==> src/rtl/dmem_arb_pkg.sv <==
// Shared types and constants for the two-requester data-memory arbiter.
package dmem_arb_pkg;

  localparam int NREQ          = 2;
  localparam int STROBE_CYCLES = 2;

  typedef enum logic [2:0] {
    IDLE,
    ISSUE,
    ACCESS,
    WAIT,
    RESP
  } state_t;

endpackage

==> src/rtl/dmem_arbiter_if.sv <==
// Requester and memory-side bus for dmem_arbiter; slave is the arbiter's view.
interface dmem_arbiter_if #(
  parameter int ADDRW = 32,
  parameter int DATAW = 32
);

  logic             req0, we0, gnt0, rvalid0;
  logic [ADDRW-1:0] addr0;
  logic [DATAW-1:0] wdata0, rdata0;

  logic             req1, we1, gnt1, rvalid1;
  logic [ADDRW-1:0] addr1;
  logic [DATAW-1:0] wdata1, rdata1;

  logic             mem_re, mem_we, mem_valid;
  logic [ADDRW-1:0] mem_addr;
  logic [DATAW-1:0] mem_din, mem_dout;
  logic             busy;

  modport slave (
    input  req0, we0, addr0, wdata0,
    input  req1, we1, addr1, wdata1,
    input  mem_dout, mem_valid,
    output gnt0, rvalid0, rdata0,
    output gnt1, rvalid1, rdata1,
    output mem_re, mem_we, mem_addr, mem_din, busy
  );

  modport master (
    output req0, we0, addr0, wdata0,
    output req1, we1, addr1, wdata1,
    output mem_dout, mem_valid,
    input  gnt0, rvalid0, rdata0,
    input  gnt1, rvalid1, rdata1,
    input  mem_re, mem_we, mem_addr, mem_din, busy
  );

endinterface

==> src/rtl/dmem_arb_pick.sv <==
// Combinational winner select. Fixed priority (requester 0 first) by default;
// round-robin on simultaneous requests when DMEM_ARB_RR_EN is defined.
module dmem_arb_pick
  import dmem_arb_pkg::*;
(
  input  logic [NREQ-1:0] req,
`ifdef DMEM_ARB_RR_EN
  input  logic            rr_last,
`endif
  output logic            valid,
  output logic            winner
);

  // NOTE: every output gets a value on every path, so no latch can be inferred.
  always_comb begin
    valid = |req;
`ifdef DMEM_ARB_RR_EN
    winner = (req == 2'b11) ? ~rr_last : req[1];
`else
    winner = ~req[0];
`endif
  end

endmodule

==> src/rtl/dmem_arbiter.sv <==
// Arbiter/sequencer in front of the 3-cycle single-port data memory.
// Optional round-robin arbitration: define DMEM_ARB_RR_EN.
module dmem_arbiter
  import dmem_arb_pkg::*;
#(
  parameter int ADDRW = 32,
  parameter int DATAW = 32
) (
  input  logic              clk,
  input  logic              rst,
  dmem_arbiter_if.slave     bus
);

  state_t            state;
  logic              owner;
  logic              we_q;
  logic              mem_re_q, mem_we_q, busy_q;
  logic [ADDRW-1:0]  addr_q;
  logic [DATAW-1:0]  din_q, rd_q, rdata0_q, rdata1_q;
  logic [NREQ-1:0]   gnt_q, rvalid_q;

  logic [NREQ-1:0]   req;
  logic              pick_valid, pick_winner;
  logic              sel_we;
  logic [ADDRW-1:0]  sel_addr;
  logic [DATAW-1:0]  sel_wdata;

`ifdef DMEM_ARB_RR_EN
  logic              rr_last;
`endif

  assign req = {bus.req1, bus.req0};

  dmem_arb_pick u_pick (
    .req     (req),
`ifdef DMEM_ARB_RR_EN
    .rr_last (rr_last),
`endif
    .valid   (pick_valid),
    .winner  (pick_winner)
  );

  assign sel_we    = pick_winner ? bus.we1    : bus.we0;
  assign sel_addr  = pick_winner ? bus.addr1  : bus.addr0;
  assign sel_wdata = pick_winner ? bus.wdata1 : bus.wdata0;

  // Outputs are registered, so each state's strobe action is visible one
  // cycle later: the strobe is high exactly during ACCESS and the first WAIT cycle.
  // NOTE: sequential state uses non-blocking assignments so every register
  // samples the pre-edge values, independent of statement order.
  always_ff @(posedge clk or negedge rst) begin
    if (!rst) begin
      state    <= IDLE;
      owner    <= 1'b0;
      we_q     <= 1'b0;
      mem_re_q <= 1'b0;
      mem_we_q <= 1'b0;
      busy_q   <= 1'b0;
      addr_q   <= '0;
      din_q    <= '0;
      rd_q     <= '0;
      rdata0_q <= '0;
      rdata1_q <= '0;
      gnt_q    <= '0;
      rvalid_q <= '0;
`ifdef DMEM_ARB_RR_EN
      rr_last  <= 1'b1;
`endif
    end else begin
      gnt_q    <= '0;
      rvalid_q <= '0;
      case (state)
        IDLE: begin
          if (pick_valid) begin
            owner              <= pick_winner;
            we_q               <= sel_we;
            addr_q             <= sel_addr;
            din_q              <= sel_wdata;
            gnt_q[pick_winner] <= 1'b1;
            busy_q             <= 1'b1;
`ifdef DMEM_ARB_RR_EN
            rr_last            <= pick_winner;
`endif
            state              <= ISSUE;
          end
        end
        ISSUE: begin
          mem_re_q <= ~we_q;
          mem_we_q <= we_q;
          state    <= ACCESS;
        end
        ACCESS: state <= WAIT;
        WAIT: begin
          // Dropping here caps the strobe at two cycles even if mem_valid is late.
          mem_re_q <= 1'b0;
          mem_we_q <= 1'b0;
          if (bus.mem_valid) begin
            rd_q  <= bus.mem_dout;
            state <= RESP;
          end
        end
        RESP: begin
          rvalid_q[owner] <= 1'b1;
          if (owner) rdata1_q <= rd_q;
          else       rdata0_q <= rd_q;
          busy_q <= 1'b0;
          state  <= IDLE;
        end
        default: state <= IDLE;
      endcase
    end
  end

  assign bus.gnt0     = gnt_q[0];
  assign bus.gnt1     = gnt_q[1];
  assign bus.rvalid0  = rvalid_q[0];
  assign bus.rvalid1  = rvalid_q[1];
  assign bus.rdata0   = rdata0_q;
  assign bus.rdata1   = rdata1_q;
  assign bus.mem_re   = mem_re_q;
  assign bus.mem_we   = mem_we_q;
  assign bus.mem_addr = addr_q;
  assign bus.mem_din  = din_q;
  assign bus.busy     = busy_q;

endmodule

==> src/flat_wrapper.sv <==
// flat-port wrapper written by rule: the top's interface ports become plain ports
module dmem_arbiter_flat import dmem_arb_pkg::*;
#(
  parameter int ADDRW = 32,
  parameter int DATAW = 32
)
  (clk, rst, bus_req0, bus_we0, bus_addr0, bus_wdata0, bus_req1, bus_we1, bus_addr1, bus_wdata1, bus_mem_dout, bus_mem_valid, bus_gnt0, bus_rvalid0, bus_rdata0, bus_gnt1, bus_rvalid1, bus_rdata1, bus_mem_re, bus_mem_we, bus_mem_addr, bus_mem_din, bus_busy);
  dmem_arbiter_if #(.ADDRW(ADDRW), .DATAW(DATAW)) bus_i ();
  input  logic clk;
  input  logic rst;
  input wire logic [$bits(bus_i.req0)-1:0] bus_req0;
  input wire logic [$bits(bus_i.we0)-1:0] bus_we0;
  input wire logic [$bits(bus_i.addr0)-1:0] bus_addr0;
  input wire logic [$bits(bus_i.wdata0)-1:0] bus_wdata0;
  input wire logic [$bits(bus_i.req1)-1:0] bus_req1;
  input wire logic [$bits(bus_i.we1)-1:0] bus_we1;
  input wire logic [$bits(bus_i.addr1)-1:0] bus_addr1;
  input wire logic [$bits(bus_i.wdata1)-1:0] bus_wdata1;
  input wire logic [$bits(bus_i.mem_dout)-1:0] bus_mem_dout;
  input wire logic [$bits(bus_i.mem_valid)-1:0] bus_mem_valid;
  output wire logic [$bits(bus_i.gnt0)-1:0] bus_gnt0;
  output wire logic [$bits(bus_i.rvalid0)-1:0] bus_rvalid0;
  output wire logic [$bits(bus_i.rdata0)-1:0] bus_rdata0;
  output wire logic [$bits(bus_i.gnt1)-1:0] bus_gnt1;
  output wire logic [$bits(bus_i.rvalid1)-1:0] bus_rvalid1;
  output wire logic [$bits(bus_i.rdata1)-1:0] bus_rdata1;
  output wire logic [$bits(bus_i.mem_re)-1:0] bus_mem_re;
  output wire logic [$bits(bus_i.mem_we)-1:0] bus_mem_we;
  output wire logic [$bits(bus_i.mem_addr)-1:0] bus_mem_addr;
  output wire logic [$bits(bus_i.mem_din)-1:0] bus_mem_din;
  output wire logic [$bits(bus_i.busy)-1:0] bus_busy;
  assign bus_i.req0 = bus_req0;
  assign bus_i.we0 = bus_we0;
  assign bus_i.addr0 = bus_addr0;
  assign bus_i.wdata0 = bus_wdata0;
  assign bus_i.req1 = bus_req1;
  assign bus_i.we1 = bus_we1;
  assign bus_i.addr1 = bus_addr1;
  assign bus_i.wdata1 = bus_wdata1;
  assign bus_i.mem_dout = bus_mem_dout;
  assign bus_i.mem_valid = bus_mem_valid;
  assign bus_gnt0 = bus_i.gnt0;
  assign bus_rvalid0 = bus_i.rvalid0;
  assign bus_rdata0 = bus_i.rdata0;
  assign bus_gnt1 = bus_i.gnt1;
  assign bus_rvalid1 = bus_i.rvalid1;
  assign bus_rdata1 = bus_i.rdata1;
  assign bus_mem_re = bus_i.mem_re;
  assign bus_mem_we = bus_i.mem_we;
  assign bus_mem_addr = bus_i.mem_addr;
  assign bus_mem_din = bus_i.mem_din;
  assign bus_busy = bus_i.busy;
  dmem_arbiter #(.ADDRW(ADDRW), .DATAW(DATAW)) u_core (.clk(clk), .rst(rst), .bus(bus_i));
endmodule
==> config.mk <==
export PLATFORM = asap7
export DESIGN_NAME = dmem_arbiter_flat
export DESIGN_NICKNAME = d
export VERILOG_FILES = /design/src/rtl/dmem_arb_pkg.sv /design/src/rtl/dmem_arbiter_if.sv /design/src/rtl/dmem_arb_pick.sv /design/src/rtl/dmem_arbiter.sv /design/src/flat_wrapper.sv
export SDC_FILE = /design/constraint.sdc
export NUM_CORES = 1
export LEC_CHECK = 0
export BUFFER_PORTS_ARGS = -buffer_cell BUFx3_ASAP7_75t_R
export CELL_PAD_IN_SITES_DETAIL_PLACEMENT = 1
export CELL_PAD_IN_SITES_GLOBAL_PLACEMENT = 1
export CORE_UTILIZATION = 41
export CORNER = TC
export CTS_CLUSTER_SIZE = 12
export DETAILED_ROUTE_END_ITERATION = 8
export PLACE_DENSITY_LB_ADDON = 0.1
export REMOVE_ABC_BUFFERS = 1
export SYNTH_ARGS = -nofsm -noshare
export SYNTH_HDL_FRONTEND = slang
export SYNTH_SLANG_ARGS = --single-unit
==> constraint.sdc <==
# times in ps, capacitances in fF
create_clock -name clk -period 313 [get_ports clk]
set_input_delay 0 -clock clk [delete_from_list [all_inputs] [get_ports clk]]
set_output_delay 0 -clock clk [all_outputs]
set_load 1 [all_outputs]
; Word-level counts from Yosys, hierarchy flattened
; Cells that the tools add are included.
[word_totals]
in_bits = 167
output_inout_bits = 135
ff_bits = 172
[classes]
reduce_logical = 12
n_eq_ne = 6
n_bitwise = 3
muxes = 17
order_cmp = 4
[op_table]
columns = operator, n
row1 = two-way mux 32 bit, 2
row2 = case mux 3 bit (4 select lines), 1
row3 = AND reduction 2 bit, 6
row4 = "equality test 3 x 2 -> 1 bit, second input constant", 2
row5 = two-way mux 2 bit, 3
row6 = two-way mux 3 bit, 2
row7 = case mux 1 bit (2 select lines), 3
row8 = "less-than comparator 1 x 2 -> 1 bit, second input constant", 2
row9 = two-way mux 1 bit, 4
row10 = nonzero test 2 bit, 2
row11 = "equality test 3 x 1 -> 1 bit, second input constant", 1
row12 = "equality test 3 bit, second input constant", 1
row13 = zero test 3 bit, 1
row14 = inverter 1 bit, 3
row15 = demux 1 bit (select 1 bit), 2
row16 = "greater-or-equal comparator 1 bit, second input constant", 2
row17 = logical AND 1 bit, 2
row18 = "!= test 2 x 1 -> 1 bit, second input constant", 1
row19 = "!= test 2 bit, second input constant", 1
row20 = OR reduction 2 bit, 1

; Depth between registers and ports, before layout
; Gate-level depths: netlist (run 1).
[logic_depth]
depth_word = 7
mapped_depth = 6

; Cells and area by module
; Synthesis (run 1) repeated with hierarchy kept, for this count alone.
[unflattened]
cells_unflattened = 897
area_unflattened_um2 = 125.024
[modules_own_cells]
columns = mod, seq_area_each_um2, cells_each, area_each_um2, instances
row1 = dmem_arbiter, 65.202, 895, 124.805, 1
row2 = dmem_arb_pick, 0.000, 2, 0.219, 1

; Least setup slack after synthesis (run 1)
; OpenSTA, ideal clock, no wires.
[synth_timing]
path_type = register -> register
startpoint = register u_core.state[0]
endpoint = register u_core.addr_q[13], in the netlist u_core.bus.mem_addr[13]
setup_ps = 18.8
required_ps = 294.2
setup_slack_ps = 75.4
synth_period_minus_slack_ps = 237.6
arrival_ps = 218.8
stages_incl_launch_ff = 6
path_buffers = 2
cell_sequence = DFFASRHQNx1 AND3x4 NAND2x2 BUFx6f BUFx12f OA21x2
[synth_via]
elab_chain_cells = 2
[synth_lines]
columns = element, line_no
row1 = from (decl), dmem_arbiter.sv:14  ; state_t state;
row2 = from (signal assigned), dmem_arbiter.sv:53  ; state <= IDLE;
row3 = from (signal assigned), dmem_arbiter.sv:84  ; state <= ISSUE;
row4 = from (signal assigned), dmem_arbiter.sv:90  ; state <= ACCESS;
row5 = zero test 3 bit, dmem_arbiter.sv:72  ; case (state)
row6 = AND reduction 2 bit (no line), -
row7 = to (signal assigned), dmem_arbiter.sv:77  ; addr_q <= sel_addr;
row8 = to (decl), dmem_arbiter.sv:18  ; logic [ADDRW-1:0] addr_q;
; Every way passes these cells.
; A chain may end at the register's enable or synchronous reset.

; Final worst setup path (run 1)
[layout_timing]
startpoint = register u_core.state[0]
endpoint = register u_core.rd_q[14]
[layout_via]
elab_chain_cells = 2
[layout_lines]
columns = element, line_no
row1 = equality test 3 x 2 -> 1 bit, dmem_arbiter.sv:72
row2 = AND reduction 2 bit (no line), -
row3 = to (signal assigned), dmem_arbiter.sv:98  ; rd_q <= bus.mem_dout;
row4 = to (decl), dmem_arbiter.sv:19  ; logic [DATAW-1:0] din_q, rd_q, rdata0_q, rdata1_q;
; Every way passes these cells.

==> run summary, run 1 <==
Status: finished clean
Chip width: 19.60 µm
Yosys Warn Count: 1
Worst rel slew slack: 18.90%
Area grow syn2layout: 52.27%
Synth unique cells: 24
Core ar.: 303.3 µm²
Hold crit path type: in -> reg
Crit path DAT: 356 ps
Slew Limit Fails: 0
WS Path Type: reg -> reg
Place WS: 37.90 ps
Pwr dens: 19340 nW/µm²
Peak supply drop: 7.321 mV
RSZ-0062 raised after global routing: false
CTS tree: done
Final wirelength: 4418 µm
HPWL after DPL: 2267 µm
Fraction of layout cells with a size suffix above 1: 53.10%
# setup viols final: 0
Largest net degree at the start of global routing: 73
Initial Util: 41.86%
Placement Rows: 64
Sequential Area: 65.20 µm²
Vias in the first global route: 11370
Max Clk Rate: 3.443 GHz
DRC viols: 0
Clock power share: 14.9%
Cells after DPL: 1440
I/O pin count: 302
Leakage: 146.8 nW
Antenna Cells: 0
Part of the power in combinational logic: 51.1%
Average cell area after synthesis: 0.1406 µm²
Worst EP required: 379 ps
Final WS setup: 22.54 ps
Root buffer cell: BUFx4
Synth Instances: 903
# port buffers: 301
Final Cycle Share: 92.80%
Worst Hold Slack: 4.370 ps
Crit start category: flip-flop
Worst slew pin tran: 259.5 ps
Total track usage: 11.98%
Die area: 384.0 µm²
DR pass1 iterations: 4
#FFs+latches synth: 172
Final Hold Vio Count: 0
Number of H-tree levels: 4
Synthesized cell area: 126.9 µm²
Final non-filler cell total: 1870
Reg power frac: 34.0%
Antenna Nets Post-Route: 0
Post-DR vias/cell: 6.637
Worst setup EP type: flip-flop
Placement-stage cell area: 158.8 µm²
R2r setup slk: 23 ps
Clk slew on worst S/H paths: 18 ps
Power after layout: 3.739 mW
GPL Wtd Cong: 0.5473
Crit-path max FO: 35
Final Skew: 5.224 ps
Via count: 12410
Switching share of power: 34.65%
Overflow after GRT: 0
Routed wire length per instance: 2.363 µm
Later-pin clock latency in the skew report: 86 ps
DR iter-0 viols: 318
Sw Pwr: 1.296 mW
Cts bufs inserted: 17
Fillers: 2498
Max-cap viol count: 0
First-pass GRT wire length: 5909 µm
Area taken by multi-input logic gates: 46.39 µm²
Tmin final: 290.5 ps
Die Span Y: 19.60 µm
NumNets Final: 1896
Final instance area: 193.3 µm²
Post-synthesis sequential area ratio: 51.37%
P_int: 2.443 mW
Clock buffer depth: 2
CTS Sinks: 172
==> power groups by stage <==
stage,clock [mW],combinational (mW),sequential (mW)
after floorplan,0,0.945,1.30
after global routing,0.580,2.00,1.29
after global placement,0,1.59,1.27
after detailed placement,0,1.60,1.28
after CTS,0.558,1.80,1.26
final,0.557,1.91,1.27
==> cells by family after synthesis <==
group,Yosys count,share of synthesized area (%)
AO/OA/AOI/OAI,298,22.44
buffers and inverters,255,12.05
flip-flops,172,51.37
other,1,0.03446
AND/OR/NAND/NOR,177,14.11
==> layer usage <==
metal | vias up | global-route usage, % | routed length (µm)
M1 | 4478 | - | -
M2 | 6737 | 25.59 | 1492
M3 | 1018 | 24.01 | 2195
M4 | 178 | 5.883 | 562
M5 | 0 | 3.410 | 167
M6 | 0 | 0 | 0
M7 | - | 0 | 0
==> cell usage in the layout (no fill, tap or decap), drive strengths merged <==
cell / netlist / layout
OA21: 100 / 100
OR4: 33 / 33
AND2: 68 / 68
INV: 176 / 185
OR3: 2 / 2
TIEHI: 1 / 172
CKINVDC: 0 / 1
AND5: 32 / 32
NAND2: 3 / 3
BUF: 79 / 737
AOI21: 33 / 33
AND4: 34 / 34
DFFASRHQN: 172 / 172
OR2: 1 / 1
AO21: 165 / 165
AND3: 4 / 4
==> state kept, by name, summed over array words and instances, names as in the netlist <==
| name | count |
|---|---|
| u_core.we_q | 1 |
| u_core.bus.mem_we | 1 |
| u_core.bus.mem_addr | 32 |
| u_core.bus.mem_din | 32 |
| u_core.bus.mem_re | 1 |
| u_core.rd_q | 32 |
| u_core.bus.rdata0 | 32 |
| u_core.bus.busy | 1 |
| u_core.owner | 1 |
| u_core.state | 3 |
| u_core.rvalid_q | 2 |
| u_core.bus.rdata1 | 32 |
| u_core.gnt_q | 2 |
==> layout make-up <==
type                    instances  area share, %
tie cells                     172          3.892
repair buffers                715          29.64
clock buffers                  22          2.172
well taps                     128          1.931
clock inverters                10         0.6110
flip-flops and latches        172          33.73
inverters                     176          4.021
multi-input cells             475          24.00
==> worst paths after layout <==
path | cells past startpoint | to | startpoint
hold / removal | 6 | u_core.bus.mem_addr[20] | bus_addr0[20]
setup reg to reg | 4 | u_core.rd_q[14] | u_core.state[0]
min in group asynchronous | 6 | u_core.bus.mem_addr[1] | rst
hold reg to reg | 1 | u_core.bus.rdata0[26] | u_core.bus.rdata0[26]
setup / recovery | 4 | u_core.rd_q[14] | u_core.state[0]
max in group asynchronous | 6 | u_core.bus.rdata1[17] | rst
==> repair_timing <==
item                      4_1_cts  5_1_grt
hold buffers                  296      102
hold endpoints to repair      172       47
setup buffers                   0        0
==> worst max-delay path, stage by stage, from the launching register on <==
cell and delay (ps):
DFFASRHQNx1 92, INVx2 77, AND5x1 57, BUFx2 20, AO21x1 15
==> synthesized netlist by cell type <==
cell type	count	area share, %
AND2x2	67	4.6
AND3x1	2	0.14
INVx2	2	0.092
OR3x1	2	0.14
AOI21x1	33	3.0
AND2x4	1	0.11
OR4x1	32	2.6
DFFASRHQNx1	172	51
AND4x1	34	2.7
INVx1	173	6.0
BUFx12f	4	0.83
BUFx6f	13	1.5
INVx3	1	0.057
BUFx2	57	3.3
NAND2x2	2	0.23
OR4x2	1	0.092
OA21x2	100	8.0
TIEHIx1	1	0.034
NAND2x1	1	0.069
OR2x6	1	0.14
AND3x4	2	0.32
BUFx3	5	0.34
AO21x1	165	11
AND5x1	32	2.9
==> per-stage QoR <==
stage	TNS, ps	util [%]
finish	0	63.74
detailed placement	0	52.36
global placement	0	52.36
global route	0	63.74
CTS	0	61.28
floorplan	-25143	-
No activity file was read; power rests on OpenSTA's default activity.
==> inputs of run 2 (changes only) <==
--- a/config.mk
+++ b/config.mk
@@ -5,10 +5,11 @@
 export SDC_FILE = /design/constraint.sdc
 export NUM_CORES = 1
 export LEC_CHECK = 0
+export ABC_AREA = 1
 export BUFFER_PORTS_ARGS = -buffer_cell BUFx3_ASAP7_75t_R
 export CELL_PAD_IN_SITES_DETAIL_PLACEMENT = 1
 export CELL_PAD_IN_SITES_GLOBAL_PLACEMENT = 1
-export CORE_UTILIZATION = 41
+export CORE_UTILIZATION = 43
 export CORNER = TC
 export CTS_CLUSTER_SIZE = 12
 export DETAILED_ROUTE_END_ITERATION = 8
==> run summary, run 2 <==
Status: finished, violations left (was finished clean)
Violated checks: negative setup slack
Worst Hold Slack: 3.758 ps (was 4.370 ps)
#FFs+latches synth: 172 (unchanged)
Post-synthesis sequential area ratio: 44.42% (was 51.37%)
Hold crit path type: in -> reg (unchanged)
Clk slew on worst S/H paths: 22 ps (was 18 ps)
Post-DR vias/cell: 6.529 (was 6.637)
Synthesized cell area: 146.8 µm² (was 126.9 µm²)
Post-synth ARST share: 100.0% (unchanged)
Core ar.: 338.1 µm² (was 303.3 µm²)
Worst path bufs/invs: 3 (was 2)
Via count: 14150 (was 12410)
Final Cycle Share: 101.8% (was 92.80%)
Peak supply drop: 9.607 mV (was 7.321 mV)
Ys flop type: DFFASRHQNx1 (unchanged)
# setup viols final: 21 (was 0)
Worst setup EP type: flip-flop (unchanged)
Yosys Warn Count: 1 (unchanged)
Later-pin clock latency in the skew report: 85 ps (was 86 ps)
Area taken by multi-input logic gates: 66.69 µm² (was 46.39 µm²)
I/O pin count: 302 (unchanged)
Initial Util: 43.42% (was 41.86%)
Chip width: 20.48 µm (was 19.60 µm)
Pwr dens: 16850 nW/µm² (was 19340 nW/µm²)
Overflow after GRT: 0 (unchanged)
Main area contributors after synthesis: DFFASRHQNx1, OAI21x1, NAND3x1 (was DFFASRHQNx1, AO21x1, OA21x2)
Clock buffer depth: 2 (unchanged)
Antenna Nets Post-Route: 0 (unchanged)
Routed wire length per instance: 2.518 µm (was 2.363 µm)
Final Skew: 5.332 ps (was 5.224 ps)
# port buffers: 301 (unchanged)
Worst path slowest cell: DFFASRHQNx1 (unchanged)
Sum of negative setup slack: -55.74 ps (was 0 ps)
Antenna Cells: 0 (unchanged)
Sequential Area: 65.20 µm² (unchanged)
Fraction of layout cells with a size suffix above 1: 49.90% (was 53.10%)
CP cell instances: BUFx3 -> NAND3x1 -> BUFx10 -> OAI21x1 -> OAI21x1 -> BUFx2 (was INVx2 -> AND5x1 -> BUFx2 -> AO21x1)
Cts bufs inserted: 17 (unchanged)
Max Clk Rate: 3.137 GHz (was 3.443 GHz)
Top delay family on crit path: buffers and inverters (unchanged)
Final instance area: 229.1 µm² (was 193.3 µm²)
Synth cell count leaders: OAI21x1, INVx1, DFFASRHQNx1 (was INVx1, DFFASRHQNx1, AO21x1)
Synth unique cells: 19 (was 24)
Die Span Y: 20.48 µm (was 19.60 µm)
Placement-stage cell area: 181.5 µm² (was 158.8 µm²)
NumNets Final: 2186 (was 1896)
Slew Limit Fails: 0 (unchanged)
Leakage: 173.8 nW (was 146.8 nW)
Top cell type's share of synthesized area: 44.42% (was 51.37%)
DR iter-0 viols: 239 (was 318)
Worst rel slew slack: 22.69% (was 18.90%)
Placement Rows: 68 (was 64)
Area grow syn2layout: 56.08% (was 52.27%)
Most frequent cells in the layout: BUFx2, BUFx3, OAI21x1 (was BUFx2, BUFx3, INVx1, DFFASRHQNx1, TIEHIx1)
CTS tree: done (unchanged)
Crit path DAT: 384 ps (was 356 ps)
Vias in the first global route: 12030 (was 11370)
HPWL after DPL: 2423 µm (was 2267 µm)
Most frequent cell after synthesis: OAI21x1 (was INVx1)
DRC viols: 0 (unchanged)
First-pass GRT wire length: 6403 µm (was 5909 µm)
Total track usage: 12.13% (was 11.98%)
DR pass1 iterations: 3 (was 4)
Die area: 419.3 µm² (was 384.0 µm²)
Max-cap viol count: 0 (unchanged)
Number of H-tree levels: 4 (unchanged)
Most common cell after layout, fill and taps aside: BUFx2 (unchanged)
GPL Wtd Cong: 0.5433 (was 0.5473)
Yosys top cell by area: DFFASRHQNx1 (unchanged)
Crit start category: flip-flop (unchanged)
Largest net degree at the start of global routing: 69 (was 73)
CTS Sinks: 172 (unchanged)
Fillers: 2815 (was 2498)
Average cell area after synthesis: 0.1459 µm² (was 0.1406 µm²)
Root buffer cell: BUFx4 (unchanged)
Worst slew pin tran: 247.4 ps (was 259.5 ps)
WS Path Type: reg -> reg (unchanged)
Place WS: 28.39 ps (was 37.90 ps)
Final WS setup: -5.748 ps (was 22.54 ps)
Final wirelength: 5458 µm (was 4418 µm)
CP peak stage delay: 85 ps (was 92 ps)
Worst EP required: 378 ps (was 379 ps)
Tmin final: 318.7 ps (was 290.5 ps)
Final Hold Vio Count: 0 (unchanged)
Top cell by count, worst path: OAI21x1
Synth Instances: 1006 (was 903)
Crit-path max FO: 68 (was 35)
run 2: cell count changes in the layout (fill, tap and decap cells not counted), moves of 4 or more:
cell | previous run | this run
BUFx10 | 18 | 22
AO21x1 | 165 | 1
BUFx2 | 398 | 571
AND4x1 | 34 | 0
BUFx3 | 309 | 314
NOR2x1 | 0 | 7
AOI21x1 | 33 | 68
OR4x1 | 32 | 0
OAI21x1 | 0 | 229
OA21x2 | 100 | 3
BUFx6f | 7 | 13
NAND3x1 | 0 | 97
AND5x1 | 32 | 0
NAND2x1 | 1 | 100
run 2: where the power goes:
part | internal [mW] | total (mW) | switching, mW
clock | 0.321 | 0.591 | 0.270
combinational | 0.908 | 2.17 | 1.26
sequential | 0.978 | 1.10 | 0.120
run 2: tightest hold or removal path, cell delays in order:
cell and delay (ps):
BUFx2 15, BUFx3 16, BUFx2 19, AOI21x1 12
BUFx2 19, OAI21x1 8, BUFx2 18
run 2: path summary, 6_finish.rpt:
kind                            slack (ps)              start                       to  cells past startpoint
worst max-delay path                    -6    u_core.state[0]  u_core.bus.mem_addr[16]                      6
worst min-delay path                     4      bus_addr1[20]  u_core.bus.mem_addr[20]                      7
worst max register to register          -6    u_core.state[0]  u_core.bus.mem_addr[16]                      6
worst min register to register          58  u_core.bus.mem_re        u_core.bus.mem_re                      1
max in group asynchronous              229                rst    u_core.bus.rdata0[29]                      5
min in group asynchronous               14                rst    u_core.bus.mem_din[7]                      5
run 2: cell families (layout without fill, tap and decap cells):
| group | Yosys count | count (layout) | share of synthesized area [%] |
|---|---|---|---|
| compound gates | 301 | 301 | 23.87 |
| buf+inv | 257 | 1112 | 10.21 |
| flops | 172 | 172 | 44.42 |
| other cells | 1 | 172 | 0.02980 |
| simple gates | 275 | 275 | 21.47 |
run 2: timing repair:
item | 4_1_cts | 5_1_grt
gates resized for setup | 0 | 1
hold endpoints to repair | 223 | 83
hold buffers | 320 | 251
setup buffers | 0 | 1
setup endpoints to repair | 0 | 29
run 2: metrics by stage:
stage	instances	util, %	power [mW]
6_report	2168	67.77	3.860
4_1_cts	1916	62.29	3.633
3_3_place_gp	1564	53.70	2.794
3_5_place_dp	1564	53.70	2.813
5_1_grt	2168	67.77	3.982
2_1_floorplan	1097	-	2.122
run 2: area by class of cell:
cell class	instances	area share, %
timing repair buffer	903	31.49
multi-input combinational	576	29.11
sequential	172	28.46
inverter	177	3.424
tie	172	3.284
clock buffer	24	2.043
tap	136	1.731
clock inverter	8	0.4582
run 2: routing by layer:
| layer | part of all wire, % | GRT usage (%) | routed length [µm] |
|---|---|---|---|
| M4 | 14 | 5.918 | 785 |
| M3 | 50 | 25.09 | 2730 |
| M7 | 0 | 0 | 0 |
| M5 | 3.9 | 2.835 | 215 |
| M2 | 32 | 25.53 | 1726 |
| M6 | 0 | 0 | 0 |
